--- config.mk ---
export PLATFORM = asap7
export DESIGN_NAME = pc_unit
export DESIGN_NICKNAME = d
export VERILOG_FILES = /design/src/rtl/pc_unit.sv
export SDC_FILE = /design/constraint.sdc
export NUM_CORES = 1
export LEC_CHECK = 0
export ABC_CLOCK_PERIOD_IN_PS = 380
export BUFFER_PORTS_ARGS = -buffer_cell BUFx2_ASAP7_75t_R
export CAP_MARGIN = 20
export CORE_ASPECT_RATIO = 0.8
export CORE_MARGIN = 1.5
export CORE_UTILIZATION = 35
export CORNER = BC
export CTS_CLUSTER_SIZE = 10
export DETAILED_ROUTE_END_ITERATION = 12
export PLACE_DENSITY = 0.57
export SKIP_CTS_REPAIR_TIMING = 1
export SLEW_MARGIN = 20
export SYNTH_ARGS = -nofsm -noshare
export SYNTH_HDL_FRONTEND = slang
export SYNTH_SLANG_ARGS = --single-unit
export TNS_END_PERCENT = 30
--- constraint.sdc ---
# times in ps, capacitances in fF
create_clock -name clk -period 380 [get_ports clk]
set_input_delay 57 -clock clk [delete_from_list [all_inputs] [get_ports clk]]
set_output_delay 57 -clock clk [all_outputs]
set_load 0.5 [all_outputs]
--- src/rtl/pc_unit.sv ---
// Program counter unit: holds the fetch address, steers it on branches,
// and counts accepted fetches. A small BOOT/RUN/BUBBLE FSM gates fetch_valid.
module pc_unit #(
    parameter logic [63:0] RESET_PC = 64'h0000000000000000,
    parameter int          COUNT_EN = 1
) (
    input  logic        clk,
    input  logic        reset,
    input  logic        stall,
    input  logic        imem_ready,
    input  logic        br_taken,
    input  logic [63:0] br_offset,
    input  logic        br_reg,
    input  logic [63:0] reg_target,
    output logic [63:0] pc,
    output logic [63:0] pc_plus4,
    output logic        fetch_valid,
    output logic [63:0] fetch_count,
    output logic [1:0]  dbg_state
);

    typedef enum logic [1:0] {
        BOOT   = 2'd0,
        RUN    = 2'd1,
        BUBBLE = 2'd2
    } state_t;

    state_t      state, state_nx;
    logic [63:0] pc_nx;
    logic [63:0] target;
    logic [63:0] offset_bytes;
    logic        redirect;
    logic        accept;
    logic        count_inc;

    // Fetch handshake: a fetch transfers on a cycle where fetch_valid and
    // imem_ready are both high and stall is low; pc holds until it transfers.
    // A redirect in the same cycle overrides the transfer and is not counted.
    assign fetch_valid  = (state == RUN);
    assign accept       = fetch_valid & imem_ready & ~stall;
    assign redirect     = br_reg | br_taken;
    assign offset_bytes = br_offset << 2;
    // BR wins over a PC-relative branch when both arrive together.
    assign target       = br_reg ? (reg_target & ~64'h3) : (pc + offset_bytes);
    assign pc_plus4     = pc + 64'd4;
    assign dbg_state    = state;

    always_comb begin
        state_nx  = state;
        pc_nx     = pc;
        count_inc = 1'b0;
        case (state)
            BOOT: begin
                if (redirect) begin
                    pc_nx    = target;
                    state_nx = BUBBLE;
                end else begin
                    state_nx = RUN;
                end
            end
            RUN: begin
                if (redirect) begin
                    pc_nx    = target;
                    state_nx = BUBBLE;
                end else if (accept) begin
                    pc_nx     = pc_plus4;
                    count_inc = 1'b1;
                end
            end
            BUBBLE: begin
                if (redirect) begin
                    pc_nx = target;
                end else begin
                    state_nx = RUN;
                end
            end
            default: begin
                state_nx = BOOT;
            end
        endcase
    end

    always_ff @(posedge clk) begin
        if (reset) begin
            state <= BOOT;
            pc    <= RESET_PC;
        end else begin
            state <= state_nx;
            pc    <= pc_nx;
        end
    end

    generate
        if (COUNT_EN != 0) begin : g_count
            always_ff @(posedge clk) begin
                if (reset) begin
                    fetch_count <= 64'd0;
                end else if (count_inc) begin
                    fetch_count <= fetch_count + 64'd1;
                end
            end
        end else begin : g_no_count
            assign fetch_count = 64'd0;
        end
    endgenerate

endmodule

==> results of run 1 <==
[worst reg2reg max path, stage by stage (launching register included)]
cell	delay [ps]
DFFHQNx1	39
BUFx3	19
INVx1	20
FAx1	26
INVx1	12
MAJx2	22
AOI211x1	19
AO21x1	25
OAI21x1	15
AO21x1	35
AOI21x1	21
OA21x2	22
BUFx3	18
OA211x2	24
OR3x1	20
AOI221x1	11
[worst paths after layout]
path | start | to | slack, ps | cells past startpoint
hold / removal | reg_target[35] | pc[35] | 22 | 4
setup reg to reg | pc[3] | pc[56] | 17 | 15
setup / recovery | pc[4] | pc_plus4[61] | -55 | 10
hold reg to reg | pc[0] | pc[0] | 37 | 1
[routing by layer]
metal  wire length, um  GRT usage  vias up  share of wire
M7                   0          0        -              0
M6                   0          0        0              0
M5                 308     0.0343        2          0.046
M4                 839     0.0505      252           0.13
M3                2780      0.189     1198           0.42
M2                2690      0.260     9826           0.41
M1                   -          -     6661              -
[cell type report]
type,count,share of cell area
Multi-Input combinational cell,1309,0.613
Clock inverter,13,0.0115
Clock buffer,19,0.0250
Tap cell,196,0.0239
Timing Repair Buffer,419,0.137
Inverter,172,0.0316
Sequential cell,130,0.158
[cells in the final DEF (no fill, tap or decap), types with 4 or more instances in the layout]
cell type     netlist  routed
BUFx2              68     297
AND2x2            194     192
INVx1             172     170
XNOR2x2           169     169
AO21x1            133     133
DFFHQNx1          130     130
BUFx3               1     115
OR3x1              94      90
OA211x2            90      90
AND3x1             69      69
NAND2x1            64      64
OR2x2              58      58
OA21x2             58      58
OAI21x1            50      50
OR4x1              43      42
NOR2x1             37      36
AOI21x1            36      36
MAJx2              34      34
AO221x1            34      34
XOR2x2             23      23
AO32x1             19      19
OR5x1              18      18
BUFx16f             0      16
AO22x1             14      14
AOI211x1           10      10
AND4x1              9       9
OA22x2              7       7
BUFx6f              2       7
AOI22x1             6       6
AO211x2             6       6
NAND3x1             6       6
OA31x2              6       6
AO31x2              5       5
OR3x2               0       4
CKINVDCx5p33        0       4
[cells by family after synthesis]
group,after synthesis
and+or+nand+nor,597
buffers and inverters,243
AOI/OAI and AO/OA,483
adders and majority gates,35
xor gates and xnor gates,194
DFF,130
[power by group through the flow]
stage / Combinational [uW] / Clock [uW] / Sequential (uW)
floorplan: 784 / 0 / 611
CTS: 1020 / 821 / 599
detailed placement: 1010 / 0 / 613
global placement: 1010 / 0 / 613
finish: 1030 / 808 / 599
global route: 1060 / 840 / 601
[sequential cells by signal, indices dropped and copies added, names as in the netlist]
signal       count
dbg_state        2
fetch_count     64
pc              64
[metrics by stage]
| step | hold slack, ps | power (uW) | instance area, sq um | TNS [ps] |
|---|---|---|---|---|
| 2_1_floorplan | 35.7 | 1390 | 197 | -78.8 |
| 4_1_cts | 15.2 | 2440 | 238 | -1472 |
| 3_3_place_gp | 36.9 | 1630 | 229 | -4.27 |
| 3_5_place_dp | 37.1 | 1630 | 229 | -3.16 |
| 5_1_grt | 18.5 | 2500 | 239 | -1546 |
| 6_report | 21.6 | 2430 | 239 | -1219 |
==> qor.txt, run 1 <==
Via Count = 17939
CP required = 323 ps
CTS tree = done
DRT Pass-1 Iters = 4
Seq cells post-synth = 130
Area grow syn2layout = 21.4%
Max_cap viols = 0
Share of total power in combinational logic = 0.422
Total Wirelength = 6630 um
Worst path max stage delay = 41 ps
Fin worst setup slack = -55.4 ps
Vias/cell = 7.94
Count leader, synth = AND2x2
Switching share of power = 0.340
Post-detail-place hpwl = 5340 um
Yosys top cell area share = 0.192
Hold crit path type = input port to flip-flop
Fin crit period = 435 ps
Startpoint Class = flip-flop
Synth Net Count = 1817
Worst vdd ir = 6140 uV
H-tree Lvls = 4
Fin. max-slew vios = 0
Number of diodes = 0
Critical path endpoint category = output port
Main synth FF type = DFFHQNx1
FF+latch area = 37.9 sq um
Clk pwr share = 0.332
Final cell count without fillers = 2258
Cell variety after synth = 41
Inserted Clock Buffers = 17
Num rows = 78
Area occupied by multi-input gates = 147 sq um
Worst slew pin tran = 285 ps
Drt drc = 0
Top cells by area, synth = DFFHQNx1 (19%), XNOR2x2 (14%), AND2x2 (8.6%)
Top Ports = 329
Largest family of logic cells by synthesized area = compound AO/OA/AOI/OAI gates
Clock slew at reported path FFs = 12 ps
Vias in the first global route = 15870
Failing checks = setup timing
Post-Place Worst Slack = -1.84 ps
RSZ-0062 raised after global routing = true
CTS Sinks = 130
Ratio of cells with drive above 1 in the final layout = 0.540
Clk buf depth = 2
Final global-route overflow total = 0
Xor and xnor area share after synthesis = 0.158
Final setup fails = 33
I/O Buffers = 324
Crit Path Max Fanout = 5
Final hold violation count = 0
Status = finished with violations
Post-Route Utilization = 0.428
Core area = 558 sq um
Rel. slew slack = 0.109
Power Density = 10200 nW/um^2
Wire length of the first global-routing pass = 9440 um
Crit path DAT = 378 ps
Synthesized area per cell = 0.117 sq um
Setup Crit Path Kind = flip-flop to output port
Cells after Synth = 1682
Crit-path slowest cell = OR4x2
Compound-gate portion of the synthesized area = 0.286
Internal power = 1610 uW
Final net count = 2184
Setup Skew = 6.07 ps
WL/cell = 2.93 um
Cell area after synthesis = 197 sq um
Gp weighted congestion = 0.583
Most frequent cells after synthesis = AND2x2 (194), INVx1 (172), XNOR2x2 (169)
Number of nets with antenna violations after routing = 0
Fmax = 2.30 GHz
Post-synth top area cell = DFFHQNx1
Pleak = 0.171 uW
Root buf cell = BUFx8
Critical path buffers and inverters = 1
Placed Instances = 2216
Clock Latency Late Sink = 64 ps
Yosys Warn Count = 1
Psw = 827 uW
Total Die Area = 715 sq um
Initial Util = 0.353
GR Util All Layers = 0.108
Fillers = 3074
DRC violation total after the first TritonRoute iteration = 352
Critical path's top delay family = simple AND/OR/NAND/NOR gates
DIE WIDTH = 29.5 um
Period utilization = 1.15
Worst-path cell chain = OR5x1 -> OR5x1 -> OR3x2 -> OR3x1 -> OR4x2 -> OR3x1 -> OR3x2 -> NOR2x1 -> OA21x2 -> BUFx3
Synthesized-area fraction occupied by and/or/nand/nor cells = 0.275
Adder and majority gate portion of the synthesized area = 0.0237
DIE HEIGHT = 24.2 um
Post-synthesis sequential area ratio = 0.192
Fraction of registers with async set/reset = 0
Largest net degree at the start of global routing = 66
Reg power frac = 0.246
Power figures use the tool's default switching activity.
==> run 2: changes to the inputs <==
CAP_MARGIN = default   (was 20)
CORE_UTILIZATION = 52   (was 35)
PLACE_DENSITY = 0.79   (was 0.57)
==> qor.txt, run 2 (synthesis results as in run 1) <==
Status = finished with violations (unchanged)
Failing checks = setup timing (unchanged)
CTS tree = done (unchanged)
Fin crit period = 437 ps (was 435 ps)
Area grow syn2layout = 18.8% (was 21.4%)
Rel. slew slack = 0.308 (was 0.109)
Ratio of cells with drive above 1 in the final layout = 0.536 (was 0.540)
Gp weighted congestion = 0.643 (was 0.583)
Fmax = 2.29 GHz (was 2.30 GHz)
Worst slew pin tran = 222 ps (was 285 ps)
Critical path endpoint category = output port (unchanged)
Fin worst setup slack = -56.5 ps (was -55.4 ps)
Crit-path slowest cell = OR5x1 (was OR4x2)
FF+latch area = 37.9 sq um (unchanged)
Share of total power in combinational logic = 0.422 (about the same)
Number of nets with antenna violations after routing = 0 (unchanged)
Number of diodes = 0 (unchanged)
Power Density = 10300 nW/um^2 (was 10200 nW/um^2)
Final hold violation count = 0 (unchanged)
Via Count = 18195 (was 17939)
Initial Util = 0.525 (was 0.353)
Internal power = 1630 uW (was 1610 uW)
Total Die Area = 506 sq um (was 715 sq um)
Fin. max-slew vios = 0 (unchanged)
Worst path max stage delay = 40 ps (was 41 ps)
R2R depth = 17 (was 15)
Setup Skew = 9.43 ps (was 6.07 ps)
Most common cell after layout, fill and taps aside = BUFx2 (unchanged)
Largest net degree at the start of global routing = 79 (was 66)
Startpoint Class = flip-flop (unchanged)
DRT Pass-1 Iters = 6 (was 4)
H-tree Lvls = 4 (unchanged)
CP required = 323 ps (about the same)
Vias in the first global route = 15824 (was 15870)
Worst-path cell chain = OR5x1 -> OR5x1 -> OR3x2 -> OR3x1 -> BUFx3 -> OR3x1 -> OR2x2 -> OR3x1 -> OR2x2 -> XNOR2x2 -> BUFx3 (was OR5x1 -> OR5x1 -> OR3x2 -> OR3x1 -> OR4x2 -> OR3x1 -> OR3x2 -> NOR2x1 -> OA21x2 -> BUFx3)
RSZ-0062 raised after global routing = true (unchanged)
Final net count = 2166 (was 2184)
Worst vdd ir = 6600 uV (was 6140 uV)
WHS Path Cells = 4 (unchanged)
Switching share of power = 0.323 (was 0.340)
CP most frequent cell = OR3x1
Final Cell Area = 234 sq um (was 239 sq um)
Top Ports = 329 (unchanged)
WL/cell = 2.75 um (was 2.93 um)
Most frequent cells in the layout = BUFx2 (305), AND2x2 (192), INVx1 (170) (was BUFx2 (297), AND2x2 (192), INVx1 (170))
Overall Power = 2410 uW (was 2430 uW)
Crit path DAT = 380 ps (was 378 ps)
Fillers = 2042 (was 3074)
Psw = 777 uW (was 827 uW)
Clock Latency Late Sink = 65 ps (was 64 ps)
Drt drc = 0 (unchanged)
DIE HEIGHT = 20.4 um (was 24.2 um)
Post-detail-place hpwl = 4710 um (was 5340 um)
Vias/cell = 8.38 (was 7.94)
Final global-route overflow total = 0 (unchanged)
DRC violation total after the first TritonRoute iteration = 473 (was 352)
Clk buf depth = 2 (unchanged)
Final setup fails = 31 (was 33)
GR Util All Layers = 0.136 (was 0.108)
Root buf cell = BUFx8 (unchanged)
Hold crit path type = input port to flip-flop (unchanged)
Period utilization = 1.15 (about the same)
Pleak = 0.169 uW (was 0.171 uW)
Clk pwr share = 0.328 (was 0.332)
Dpl cell area = 225 sq um (was 229 sq um)
Area occupied by multi-input gates = 147 sq um (unchanged)
Hold slack = 21.3 ps (was 21.6 ps)
Max_cap viols = 0 (unchanged)
Clock slew at reported path FFs = 12 ps (about the same)
DIE WIDTH = 24.8 um (was 29.5 um)
Total Wirelength = 5970 um (was 6630 um)
Num rows = 64 (was 78)
CTS Sinks = 130 (unchanged)
Core area = 375 sq um (was 558 sq um)
Setup Crit Path Kind = flip-flop to output port (unchanged)
Crit Path Max Fanout = 5 (unchanged)
I/O Buffers = 324 (unchanged)
Reg power frac = 0.250 (was 0.246)
Inserted Clock Buffers = 17 (unchanged)
Wire length of the first global-routing pass = 8690 um (was 9440 um)
[run 2: changes by cell type in the layout (fill, tap and decap cells not counted), sizes merged]
cell / previous run / this run
BUF: 438 / 423
CKINVDC: 6 / 0
INV: 179 / 182
[run 2: path summary, 6_finish.rpt]
check	from	to	slack [ps]
max	pc[2]	pc_plus4[49]	-57
min	reg_target[26]	pc[26]	21
max reg2reg	pc[2]	pc[56]	11
min reg2reg	pc[0]	pc[0]	37
[run 2: power groups by stage]
| stage | registers (uW) | logic (uW) | clock network [uW] |
|---|---|---|---|
| after floorplan | 611 | 784 | 0 |
| after global placement | 614 | 991 | 0 |
| after detailed placement | 614 | 996 | 0 |
| after CTS | 600 | 1000 | 790 |
| after global routing | 602 | 1050 | 808 |
| final | 600 | 1010 | 790 |
[run 2: stage by stage]
stage	util	setup WS (ps)	setup TNS, ps	instances
final	0.624	-56.5	-1144	2172
after global routing	0.624	-63.7	-1383	2172
after CTS	0.620	-62.9	-1195	2162
after detailed placement	0.600	-2.81	-2.81	2130
after global placement	0.600	-0.131	-0.131	2130
after floorplan	-	-24.7	-78.8	1682
[run 2: layout make-up]
type / instances / area share
clock buffers: 22 / 0.0280
well taps: 128 / 0.0159
flip-flops and latches: 130 / 0.162
inverters: 172 / 0.0323
repair buffers: 401 / 0.132
clock inverters: 10 / 0.00355
multi-input cells: 1309 / 0.626
[run 2: critical path, delay by kind of cell, from the launching register on]
kind | cells | cell delay (ps)
and+or+nand+nor | 8 | 226
DFF | 1 | 38
xor gates and xnor gates | 1 | 21
buffers and inverters | 2 | 30
[run 2: routing by layer]
metal / share of wire / vias to the layer above / wire length [um] / GRT usage
M7: 0 / - / 0 / 0
M6: 0 / 0 / 0 / 0
M5: 0.054 / 4 / 321 / 0.0430
M4: 0.16 / 286 / 960 / 0.0531
M3: 0.43 / 1629 / 2540 / 0.243
M2: 0.36 / 9650 / 2150 / 0.327
M1: - / 6626 / - / -
==> run 3: changes to the inputs <==
CORE_ASPECT_RATIO = 1.2   (was 0.8)
HOLD_SLACK_MARGIN = 3.0   (was default)
TNS_END_PERCENT = default   (was 30)
==> qor.txt, run 3 (synthesis results as in run 1) <==
M3 Track Usage GR = 0.293 (was 0.243)
Clk buf depth = 2 (unchanged)
Power Density = 9800 nW/um^2 (was 10300 nW/um^2)
Startpoint Class = flip-flop (unchanged)
Crit Path Max Fanout = 3 (was 5)
CP most frequent cell = OR5x1 (was OR3x1)
R2R Setup Slk = 19 ps (was 11 ps)
Critical path's top delay family = simple AND/OR/NAND/NOR gates (unchanged)
Final TNS setup = -1469 ps (was -1144 ps)
Critical path endpoint category = output port (unchanged)
Vias/cell = 8.09 (was 8.38)
Fin worst setup slack = -58.5 ps (was -56.5 ps)
Worst-path cell chain = OR5x1 -> OR5x1 -> OR3x1 -> BUFx3 -> OR5x1 -> OR4x1 -> OR3x1 -> NOR2x1 -> AO21x1 -> AND2x2 -> BUFx3 (was OR5x1 -> OR5x1 -> OR3x2 -> OR3x1 -> BUFx3 -> OR3x1 -> OR2x2 -> OR3x1 -> OR2x2 -> XNOR2x2 -> BUFx3)
Largest net degree at the start of global routing = 59 (was 79)
Worst path max stage delay = 42 ps (was 40 ps)
Switching share of power = 0.316 (was 0.323)
WL/cell = 2.69 um (was 2.75 um)
DIE WIDTH = 20.8 um (was 24.8 um)
Final global-route overflow total = 0 (unchanged)
RSZ-0062 raised after global routing = true (unchanged)
DRC violation total after the first TritonRoute iteration = 369 (was 473)
Fin crit period = 438 ps (was 437 ps)
CP required = 323 ps (about the same)
Wire length of the first global-routing pass = 8820 um (was 8690 um)
Overall Power = 2320 uW (was 2410 uW)
Rel. slew slack = 0.477 (was 0.308)
CTS Sinks = 130 (unchanged)
Critical path buffers and inverters = 2 (unchanged)
Max_cap viols = 0 (unchanged)
Clock slew at reported path FFs = 13 ps (was 12 ps)
Hold crit path type = input port to flip-flop (unchanged)
Initial Util = 0.528 (was 0.525)
Setup Skew = 4.62 ps (was 9.43 ps)
Final setup fails = 39 (was 31)
Status = finished with violations (unchanged)
WHS Path Cells = 4 (unchanged)
Vias in the first global route = 16241 (was 15824)
Period utilization = 1.15 (about the same)
Most frequent cells in the layout = BUFx2 (289), AND2x2 (192), INVx1 (169), XNOR2x2 (169), AO21x1 (133) (was BUFx2 (305), AND2x2 (192), INVx1 (170))
CTS tree = done (unchanged)
Ratio of cells with drive above 1 in the final layout = 0.542 (was 0.536)
Hold EP = dbg_state[0] (was pc[26])
Num rows = 78 (was 64)
Reg power frac = 0.259 (was 0.250)
GR M4 Demand/Resource = 0.0452 (was 0.0531)
Clock Latency Late Sink = 66 ps (was 65 ps)
Clk pwr share = 0.301 (was 0.328)
Fmax = 2.28 GHz (was 2.29 GHz)
H-tree Lvls = 4 (unchanged)
Gp weighted congestion = 0.615 (was 0.643)
FF-to-FF End = fetch_count[63] (was pc[56])
Core area = 373 sq um (was 375 sq um)
Hold path startpoint = br_taken (was reg_target[26])
Drt drc = 0 (unchanged)
Worst vdd ir = 4370 uV (was 6600 uV)
Share of total power in combinational logic = 0.440 (was 0.422)
I/O Buffers = 324 (unchanged)
Root buf cell = BUFx4 (was BUFx8)
R2R depth = 11 (was 17)
Dpl cell area = 227 sq um (was 225 sq um)
Failing checks = setup timing (unchanged)
Fillers = 2031 (was 2042)
GR Util All Layers = 0.137 (was 0.136)
Final net count = 2192 (was 2166)
Post-Place Worst Slack = -1.75 ps (was -2.81 ps)
DRT Pass-1 Iters = 4 (was 6)
Area grow syn2layout = 20.2% (was 18.8%)
Worst slew pin tran = 167 ps (was 222 ps)
Fin. max-slew vios = 0 (unchanged)
Number of nets with antenna violations after routing = 0 (unchanged)
DIE HEIGHT = 24.3 um (was 20.4 um)
Post-Route Utilization = 0.635 (was 0.624)
Crit path DAT = 381 ps (was 380 ps)
GR Util M2 = 0.280 (was 0.327)
Number of diodes = 0 (unchanged)
Most common cell after layout, fill and taps aside = BUFx2 (unchanged)
Internal power = 1590 uW (was 1630 uW)
Top Ports = 329 (unchanged)
Via Count = 17999 (was 18195)
Final hold violation count = 0 (unchanged)
Total Die Area = 505 sq um (was 506 sq um)
Post-detail-place hpwl = 4810 um (was 4710 um)
Total Wirelength = 5980 um (was 5970 um)
Crit-path slowest cell = OR5x1 (unchanged)
Psw = 734 uW (was 777 uW)
Setup Crit Path Kind = flip-flop to output port (unchanged)
Pleak = 0.172 uW (was 0.169 uW)
Inserted Clock Buffers = 17 (unchanged)
Most used routing layer = M3 (was M2)
R2R Path Start = fetch_count[11] (was pc[2])
Final Cell Area = 237 sq um (was 234 sq um)
run 3: cell count changes in the layout (fill, tap and decap cells not counted), sizes merged:
cell,delta
INV,-8
BUF,+32
run 3: worst max-delay path by stage:
stage	slack [ps]	cells past startpoint	to	startpoint
2_1_floorplan	-25	14	fetch_count[63]	br_reg
3_3_place_gp	-0.5	12	fetch_count[63]	br_reg
3_5_place_dp	-2	12	fetch_count[63]	br_reg
5_1_grt	-67	11	pc_plus4[57]	pc[6]
4_1_cts	-61	11	pc_plus4[57]	pc[4]
6_report	-58	11	pc_plus4[42]	pc[6]
run 3: area by class of cell:
| cell class | count | area, sq um | share of cell area |
|---|---|---|---|
| inverters | 172 | 7.57 | 0.0319 |
| multi-input cells | 1309 | 147 | 0.619 |
| repair buffers | 427 | 33.8 | 0.143 |
| well taps | 156 | 4.55 | 0.0192 |
| clock inverters | 2 | 0.175 | 0.000739 |
| flip-flops and latches | 130 | 37.9 | 0.160 |
| clock buffers | 28 | 6.24 | 0.0263 |
run 3: power groups by stage:
stage	Clock, uW	Combinational (uW)	Sequential [uW]
finish	698	1020	602
global route	720	1050	604
CTS	701	999	601
detailed placement	0	994	616
global placement	0	989	616
floorplan	0	784	611
run 3: worst reg2reg max path: cells and delay by family (launching register included):
| family | cells | stage delay [ps] |
|---|---|---|
| flip-flops | 1 | 46 |
| AND/OR/NAND/NOR | 10 | 294 |
| XOR/XNOR | 1 | 18 |
run 3: layer usage:
layer / wire length [um] / share of wire
M7: 0 / 0
M6: 0 / 0
M5: 306 / 0.051
M4: 809 / 0.14
M3: 2970 / 0.50
M2: 1890 / 0.32
run 3: stage by stage:
step,instances,hold slack [ps]
6_report,2224,19.5
5_1_grt,2224,16.3
4_1_cts,2198,16.6
3_5_place_dp,2168,37.2
3_3_place_gp,2168,37.1
2_1_floorplan,1682,35.7
